==> src/rtl/counted_coupled_cell.sv <==
// Clocked Ising coupling cell: din phase edges are delayed by a weight-dependent
// cycle count against a free-running timestamp, with a small FIFO of pending edges.
module counted_coupled_cell #(
    parameter int WEIGHT_WIDTH = 4,
    parameter int BASE_DELAY   = 9,
    parameter int FIFO_DEPTH   = 4,
    parameter int TS_WIDTH     = 8
) (
    input  logic        clk,
    input  logic        axi_rst,
    input  logic        ising_rst,
    input  logic        din,
    input  logic        sout,
    output logic        dout,
    input  logic        wready,
    input  logic        wr_addr_match,
    input  logic [31:0] wdata,
    output logic [31:0] rdata
);
    localparam int PTR_W = $clog2(FIFO_DEPTH);
    localparam logic [PTR_W:0] FULL_CNT = (PTR_W + 1)'(FIFO_DEPTH);

    logic [WEIGHT_WIDTH-1:0] weight_reg;
    logic [7:0]              drop_cnt_reg;
    logic                    overflow_reg;
    logic [TS_WIDTH-1:0]     ts_reg;
    logic                    din_q_reg;
    logic                    dout_reg;
    logic [TS_WIDTH-1:0]     last_target_reg;
    logic [TS_WIDTH-1:0]     fifo_mem [FIFO_DEPTH];
    logic [PTR_W-1:0]        rd_ptr_reg;
    logic [PTR_W-1:0]        wr_ptr_reg;
    logic [PTR_W:0]          count_reg;

    logic                    osc_reset;
    logic                    wr_en;
    logic                    din_edge;
    logic                    mismatch;
    logic signed [WEIGHT_WIDTH-1:0] weight_s;
    logic signed [31:0]      w_ext;
    logic signed [31:0]      d_raw;
    logic [TS_WIDTH-1:0]     d_ts;
    logic [TS_WIDTH-1:0]     cand;
    logic [TS_WIDTH-1:0]     diff;
    logic [TS_WIDTH-1:0]     target;
    logic                    pop;
    logic                    push;
    logic                    drop;
    logic [PTR_W:0]          count_after_pop;
    logic                    unused_wdata;

    assign osc_reset    = axi_rst || ising_rst;
    assign wr_en        = wready && wr_addr_match;
    assign unused_wdata = ^wdata[31:WEIGHT_WIDTH];
    assign dout         = dout_reg;

    always_comb begin
        din_edge = din != din_q_reg;
        mismatch = din ^ sout;
        weight_s = signed'(weight_reg);
        w_ext    = 32'(weight_s);
        d_raw    = mismatch ? (32'(BASE_DELAY) + w_ext) : (32'(BASE_DELAY) - w_ext);
        // Parameter rule keeps D >= 1; the clamp only guards a misconfigured instance.
        d_ts     = (d_raw < 32'sd1) ? TS_WIDTH'(1) : d_raw[TS_WIDTH-1:0];
        cand     = ts_reg + d_ts;

        pop             = (count_reg != '0) && (fifo_mem[rd_ptr_reg] == ts_reg);
        count_after_pop = count_reg - {{PTR_W{1'b0}}, pop};
        push            = din_edge && (count_after_pop != FULL_CNT);
        drop            = din_edge && (count_after_pop == FULL_CNT);

        // Force strictly increasing targets so toggles stay in order and never merge.
        diff   = cand - last_target_reg;
        target = cand;
        if ((count_after_pop != '0) && (diff[TS_WIDTH-1] || (diff == '0))) begin
            target = last_target_reg + TS_WIDTH'(1);
        end
    end

    always_ff @(posedge clk) begin
        if (osc_reset) begin
            ts_reg          <= '0;
            din_q_reg       <= 1'b0;
            dout_reg        <= 1'b0;
            last_target_reg <= '0;
            rd_ptr_reg      <= '0;
            wr_ptr_reg      <= '0;
            count_reg       <= '0;
        end else begin
            ts_reg    <= ts_reg + TS_WIDTH'(1);
            din_q_reg <= din;
            if (pop) begin
                dout_reg   <= ~dout_reg;
                rd_ptr_reg <= rd_ptr_reg + PTR_W'(1);
            end
            if (push) begin
                wr_ptr_reg      <= wr_ptr_reg + PTR_W'(1);
                last_target_reg <= target;
            end
            count_reg <= count_after_pop + {{PTR_W{1'b0}}, push};
        end
    end

    always_ff @(posedge clk) begin
        if (push && !osc_reset) begin
            fifo_mem[wr_ptr_reg] <= target;
        end
    end

    always_ff @(posedge clk) begin
        if (axi_rst) begin
            weight_reg   <= '0;
            drop_cnt_reg <= '0;
            overflow_reg <= 1'b0;
        end else if (wr_en) begin
            weight_reg   <= wdata[WEIGHT_WIDTH-1:0];
            drop_cnt_reg <= '0;
            overflow_reg <= 1'b0;
        end else if (drop && !ising_rst) begin
            overflow_reg <= 1'b1;
            if (drop_cnt_reg != 8'hFF) begin
                drop_cnt_reg <= drop_cnt_reg + 8'd1;
            end
        end
    end

    always_comb begin
        rdata                     = '0;
        rdata[WEIGHT_WIDTH-1:0]   = weight_reg;
        rdata[23:16]              = drop_cnt_reg;
        rdata[31]                 = overflow_reg;
    end
endmodule

==> config.mk <==
export PLATFORM = ihp-sg13g2
export DESIGN_NAME = counted_coupled_cell
export DESIGN_NICKNAME = d
export VERILOG_FILES = /design/src/rtl/counted_coupled_cell.sv
export SDC_FILE = /design/constraint.sdc
export NUM_CORES = 1
export LEC_CHECK = 0
export BUFFER_PORTS_ARGS = -buffer_cell sg13g2_buf_2
export CORE_MARGIN = 22
export CORE_UTILIZATION = 50
export CTS_BUF_LIST = sg13g2_buf_2 sg13g2_buf_4 sg13g2_buf_8
export CTS_CLUSTER_SIZE = 5
export DETAILED_ROUTE_END_ITERATION = 8
export PLACE_DENSITY = 0.85
export SYNTH_ARGS = -nofsm -noshare
export SYNTH_HDL_FRONTEND = slang
export SYNTH_SLANG_ARGS = --single-unit
==> constraint.sdc <==
create_clock -name clk -period 2.6 [get_ports clk]
set_input_delay 0.39 -clock clk [delete_from_list [all_inputs] [get_ports clk]]
set_output_delay 0.39 -clock clk [all_outputs]
set_load 0.1 [all_outputs]
==> results of run 1 <==
==> routing by layer <==
layer   routed length [microns]  GRT usage, %  vias to the layer above
Metal2                    10670         21.74                     2358
Metal4                     1398        0.5209                        4
Metal1                        -             -                     2539
Metal3                     7398         10.47                      226
Metal5                        7             0                        -
==> worst register-to-register path: cells and delay by family (launching register included) <==
family / cells / stage delay, ps
AND/OR/NAND/NOR: 8 / 1050
buffers and inverters: 5 / 640
flip-flops: 1 / 220
XOR/XNOR: 2 / 250
multiplexers: 1 / 280
==> per-stage QoR <==
step | hold WS (ps) | total power (W) | util [%] | instances
floorplan | 268.0 | 0.001860 | - | 736
global placement | 278.3 | 0.001918 | 56.16 | 780
detailed placement | 286.6 | 0.001932 | 56.20 | 781
CTS | 214.3 | 0.002732 | 58.77 | 811
global route | 203.3 | 0.002836 | 60.46 | 824
finish | 224.0 | 0.002742 | 60.46 | 824
==> cells in the mapped netlist <==
| library cell | instances |
|---|---|
| nor2_1 | 73 |
| buf_4 | 10 |
| nand3b_1 | 12 |
| xor2_1 | 13 |
| nand2b_1 | 7 |
| a21oi_1 | 14 |
| buf_8 | 4 |
| dfrbpq_1 | 72 |
| and4_1 | 2 |
| tielo | 1 |
| a21oi_2 | 1 |
| or2_1 | 5 |
| or4_1 | 28 |
| tiehi | 1 |
| nand2_1 | 51 |
| and3_1 | 4 |
| mux4_1 | 8 |
| nand3_1 | 66 |
| nand2_2 | 1 |
| nor4_1 | 10 |
| mux2_1 | 4 |
| buf_1 | 58 |
| a22oi_1 | 4 |
| and2_1 | 8 |
| a21o_1 | 4 |
| a21o_2 | 1 |
| a221oi_1 | 7 |
| nor3_1 | 32 |
| inv_1 | 18 |
| or3_1 | 2 |
| xnor2_1 | 48 |
| buf_2 | 11 |
| nand4_1 | 6 |
| nor2b_1 | 2 |
| o21ai_1 | 59 |
==> layout make-up <==
class                           instances  area (sq um)  area share [%]
Clock buffer                           17         391.9           3.482
Clock inverter                          8         43.55          0.3869
Inverter                               18         97.98          0.8705
Multi-Input combinational cell        472          5091           45.24
Sequential cell                        72          3534           31.40
Tie cell                               91         660.4           5.868
Timing Repair Buffer                  146          1435           12.75
==> path summary, 6_finish.rpt <==
path                start        endpoint  slack (ps)
min               axi_rst   weight_reg[1]         220
max reg2reg      register  fifo_mem[1][3]          30
max              register  fifo_mem[1][3]          30
min reg2reg  overflow_reg    overflow_reg         290
==> timing repair <==
action,in CTS,in global routing
cloned,0,0
pin swaps,2,23
hold buffers,0,0
setup buffers,5,13
gates resized for setup,0,37
endpoints found under the setup margin,5,41
==> where the power goes <==
part	total (W)	internal [W]	switching [W]
clock network	0.000799	0.000473	0.000325
logic	0.000345	0.000118	0.000227
registers	0.00160	0.00157	0.0000256
==> cell families after synthesis <==
| family | after synthesis | synth area share, % |
|---|---|---|
| AND/OR/NAND/NOR | 309 | 30.23 |
| buffers and inverters | 101 | 9.142 |
| AO/OA/AOI/OAI | 90 | 9.450 |
| flip-flops | 72 | 37.57 |
| XOR/XNOR | 61 | 9.432 |
| multiplexers | 12 | 4.020 |
| other | 2 | 0.1546 |
==> qor.yml, run 1 <==
cts_buffers: 17
grt_pass1_vias: 4809
ys_top_cells_by_area: "dfrbpq_1 38%, xnor2_1 7.4%, nand3_1 6.4%"
rsz0062_at_grt: "true"
diodes: 0
core_sq_um: 18620
critical_path_required_ps: 2810
drv_fanout: 1
vias_per_cell: 6.222
top_level_ports: 72
status: "finished with violations"
hold_path_depth: 2
drc: 0
overflow: 0
crit_buf_inv: 5
pre_cts_ws_ps: -298.4
rows: 36
slew_violations: 0
period_minus_slack_ps: 2573
fin_crit_sh_pct: 98.95
layout_commonest_cell: "buf_1"
yosys.area.top_type_share_pct: 37.57
grt_use_total_pct: 7.821
failed_checks: "fanout limit"
setup_violations: 0
drive_above_1_share_pct: 12.99
crit_cells: 16
worst-path-max-fanout: 8
hold_class: "input port to register"
final_cell_mix: "79 x buf_1, 73 x nor2_1, 72 x tiehi"
area_delta_synth_final_pct: 19.89
fin_area_sq_um: 11250
largest_reg_flops: 32
drt_iter0_markers: 416
cts_tree: "done"
port_buffers: 24
max-slew-margin-rel_pct: 86.65
worst_r2r_path_depth: 16
yosysSeqAreaShare_pct: 37.57
clk_pin_slew_ps: 30
cpPeakStageDelay_ps: 270
wl_per_cell_microns: 23.63
cts.path.max_buffers: 2
irDropWorstVdd_mv: 8.937
clk_latency_ps: 340
die_y_microns: 181.0
dp_hpwl_microns: 14630
arrival_ps: 2780
worst_pin_slew_ps: 334.7
crit_chain: "buf_8 -> mux4_1 -> xnor2_1 -> nand4_1 -> nor3_1 -> xnor2_1 -> nand3b_1 -> buf_1 -> nand2_2 -> nor2_1 -> nand3b_1 -> buf_4 -> buf_1 -> buf_1 -> nand2_1 -> nand3_1"
cpLargestDelayFamily: "simple AND/OR/NAND/NOR gates"
dr_total_vias: 5127
final_nets: 857
maxCapViolations: 0
cts.sinks: 72
layout_setup_ws_ps: 27.17
setup_tns_ps: 0
synth.avg_cell_area_sq_um: 14.51
finalClockSkew_ps: 5.851
critPathSlowestCell: "mux4_1"
netlist_instances: 647
yosys.cell_types.count: 35
syn-cell-area_sq_um: 9388
cp_common_cell: "buf_1"
die_area_sq_um: 32770
yosys_warnings: 1
grt_max_degree: 17
cts_max_level: 4
leakagePower_nw: 527.9
die_w_microns: 181.0
regMostFlops: "fifo_mem"
critPathKind: "register to register"
tap_cells: 0
placed_area_sq_um: 10460
synth_seq_cells: 72
hold_viol: 0
cp-start-kind: "register"
start_util_pct: 50.43
dr.pass1.iters: 5
drtAntennaViolNets: 0
root_buffer: "buf_4"
antenna_found_initial: 0
p_per_area_nw_per_um2: 243.7
gp_congestion: 0.4942
grt_pass1_wl_microns: 30230
yosysTopAreaCell: "dfrbpq_1"
cp-end-kind: "register"
fillerInstances: 952
fmax_ghz: 0.3887
wl_microns: 19470
No activity file was read; power rests on OpenSTA's default activity.
==> run 2, diff against run 1 <==
--- a/config.mk
+++ b/config.mk
@@ -5,13 +5,13 @@
 export SDC_FILE = /design/constraint.sdc
 export NUM_CORES = 1
 export LEC_CHECK = 0
-export BUFFER_PORTS_ARGS = -buffer_cell sg13g2_buf_2
 export CORE_MARGIN = 22
 export CORE_UTILIZATION = 50
 export CTS_BUF_LIST = sg13g2_buf_2 sg13g2_buf_4 sg13g2_buf_8
 export CTS_CLUSTER_SIZE = 5
 export DETAILED_ROUTE_END_ITERATION = 8
-export PLACE_DENSITY = 0.85
+export DONT_BUFFER_PORTS = 1
+export PLACE_DENSITY = 0.8
 export SYNTH_ARGS = -nofsm -noshare
 export SYNTH_HDL_FRONTEND = slang
 export SYNTH_SLANG_ARGS = --single-unit
==> constraint.sdc (replaced) <==
create_clock -name clk -period 2.6 [get_ports clk]
set_input_delay 0.52 -clock clk [delete_from_list [all_inputs] [get_ports clk]]
set_output_delay 0.52 -clock clk [all_outputs]
set_load 0.1 [all_outputs]
==> run 2 against run 1 <==
Effect of this change:
- the flow still finishes with violations (fanout limit)
- critical endpoint is now fifo_mem[1][4]
- clock-buffer cell count unchanged
- die area unchanged
- fmax up 4.4%
- global-route usage down 0.22 points
- critical path depth up 1
- non-clock buffer count down 41
- highest routed layer is now Metal4
- clock power about the same
- final cell count down 5.0%
- sequential power about the same
==> qor.yml, run 2 (same netlist as run 1, synthesis figures left out) <==
clock_power_share_pct: 29.5  # +0.4 points
leakagePower_nw: 551.6  # +4.5%
drc: 0  # unchanged
critical_path_required_ps: 2820  # about the same
placed_area_sq_um: 10180  # -2.7%
swShare_pct: 20.74  # -0.33 points
dp_hpwl_microns: 14310  # -2.2%
cpPeakStageDelay_ps: 230  # -40 ps
power_frac_seq_pct: 59.0  # +0.7 points
cts_max_level: 4  # unchanged
fin_area_sq_um: 10720  # -4.7%
p_per_area_nw_per_um2: 252.9  # +3.8%
clk_latency_ps: 340  # about the same
max-slew-margin-rel_pct: 80.01  # -6.6 points
pre_cts_ws_ps: -207.1  # +91.36 ps
hold_class: "input port to register"
area_delta_synth_final_pct: 14.24
cts.sinks: 72  # unchanged
cts_hold_buf: 0  # unchanged
grt_pass1_wl_microns: 29140  # -3.6%
cp-end-kind: "register"
antenna_found_initial: 0  # unchanged
setup_violations: 0  # unchanged
grt_max_degree: 17  # unchanged
port_buffers: 0  # -100%
die_area_sq_um: 32770  # unchanged
setup_tns_ps: 0  # unchanged
layout_setup_ws_ps: 136.2  # +109.0 ps
hold_viol: 0  # unchanged
vias_per_cell: 6.097  # -2.0%
wl_microns: 18360  # -5.7%
rows: 36  # unchanged
p_int_w: 0.002149  # -0.67%
cp_common_cell: "buf_1"
fillerInstances: 976  # +2.5%
regMostFlops: "fifo_mem"
worst_pin_slew_ps: 501.2  # +166.5 ps
status: "finished with violations"
final_nets: 816  # -4.8%
gp_congestion: 0.5098  # +3.2%
wl_metal2_microns: 9624  # -9.8%
drt_iter0_markers: 306  # -26%
cts_buffers: 17  # unchanged
failed_checks: "fanout limit"
p_comb_share_pct: 11.5  # -1.1 points
fmax_ghz: 0.4059  # +4.4%
cts_tree: "done"
wl_metal3_microns: 7644  # +3.3%
irDropWorstVdd_mv: 3.395  # -62%
slew_violations: 0  # unchanged
core_sq_um: 18620  # unchanged
dr.pass1.iters: 5  # unchanged
grt-busiest-layer: "Metal2"
switchingPower_w: 0.0005626  # -2.7%
arrival_ps: 2680  # -100 ps
multiInputGateArea_sq_um: 5020  # -1.4%
drive_above_1_share_pct: 7.280  # -5.7 points
utilization_pct: 57.61  # -2.8 points
wl_per_cell_microns: 23.45  # -0.75%
root_buffer: "buf_4"
diodes: 0  # unchanged
crit_chain: "buf_1 -> nor2b_1 -> mux2_1 -> a22oi_1 -> buf_1 -> and3_1 -> o21ai_1 -> a221oi_1 -> buf_1 -> o21ai_1 -> a221oi_1 -> a21o_2 -> a21oi_2 -> buf_8 -> buf_2 -> or4_1 -> nand3_1"
period_minus_slack_ps: 2464  # -109.0 ps
grtUsagemetal3_pct: 11.26  # +0.78 points
overflow: 0  # unchanged
grt_pass1_vias: 4646  # -3.4%
grtUsagemetal2_pct: 19.97  # -1.8 points
worst-path-max-fanout: 8  # unchanged
drtAntennaViolNets: 0  # unchanged
finalClockSkew_ps: 8.507  # +2.656 ps
dr_total_vias: 4774  # -6.9%
critPathSlowestCell: "dfrbpq_2"
grt_use_total_pct: 7.603  # -0.22 points
tap_cells: 0  # unchanged
clk_pin_slew_ps: 40  # about the same
top_level_ports: 72  # unchanged
fin_crit_sh_pct: 94.76  # -4.2 points
seqCellArea_sq_um: 3529  # -0.15%
metal4_usage_pct: 0.2605  # -0.26 points
dr_wl_metal4_microns: 1093  # -22%
die_y_microns: 181.0  # unchanged
maxCapViolations: 0  # unchanged
cp-start-kind: "register"
drv_fanout: 1  # unchanged
critPathKind: "register to register"
die_w_microns: 181.0  # unchanged
start_util_pct: 50.43  # unchanged
layout_commonest_cell: "buf_1"
largest_reg_flops: 32  # unchanged
final_cell_mix: "74 x buf_1, 73 x nor2_1, 72 x tiehi"
cts.path.max_buffers: 2  # unchanged
run 2: cell types whose count changed in the layout (fill, tap and decap cells not counted), sizes merged:
cell / delta
buf: -41
run 2: final cells by class:
class	instances	area share, %
Multi-Input combinational cell	472	46.81
Sequential cell	72	32.90
Timing Repair Buffer	105	9.152
Tie cell	91	6.158
Clock buffer	17	3.654
Inverter	18	0.9136
Clock inverter	8	0.4060
run 2: final timing paths:
check | depth (start not counted) | end | slack (ps) | start
hold / removal | 1 | weight_reg[0] | 230 | axi_rst
hold reg to reg | 2 | fifo_mem[0][6] | 320 | fifo_mem[0][6]
setup / recovery | 17 | fifo_mem[1][4] | 140 | weight_reg[1]
setup reg to reg | 17 | fifo_mem[1][4] | 140 | weight_reg[1]
run 2: timing repair:
action                                  4_1_cts  5_1_grt
pin swaps                                     0        8
endpoints found under the setup margin        1       42
setup buffers                                 0        8
hold endpoints to repair                      0        0
resized for setup                             1        9
run 2: per-layer routing:
layer / up-vias / share of wire, %
Metal5: - / 0
Metal4: 0 / 6.0
Metal1: 2458 / -
Metal3: 185 / 42
Metal2: 2131 / 52
run 2: worst max-delay path, delay by kind of cell, from the launching register on:
| family | cells | cell delay (ps) |
|---|---|---|
| flip-flops | 1 | 230 |
| multiplexers | 1 | 120 |
| AO/OA/AOI/OAI | 7 | 910 |
| buffers and inverters | 5 | 610 |
| AND/OR/NAND/NOR | 4 | 470 |
run 2: power groups by stage:
stage	Clock, W	Sequential (W)	Combinational, W
floorplan	0	0.00161	0.000250
detailed placement	0	0.00162	0.000297
global placement	0	0.00161	0.000288
finish	0.000799	0.00160	0.000313
CTS	0.000815	0.00160	0.000299
global route	0.000853	0.00160	0.000340
run 2: per-stage QoR:
step	cells	total power, W	hold WS (ps)
3_3_place_gp	750	0.001901	304.8
4_1_cts	775	0.002713	214.4
3_5_place_dp	750	0.001913	313.7
6_report	783	0.002713	227.0
2_1_floorplan	736	0.001860	268.0
5_1_grt	783	0.002796	185.7
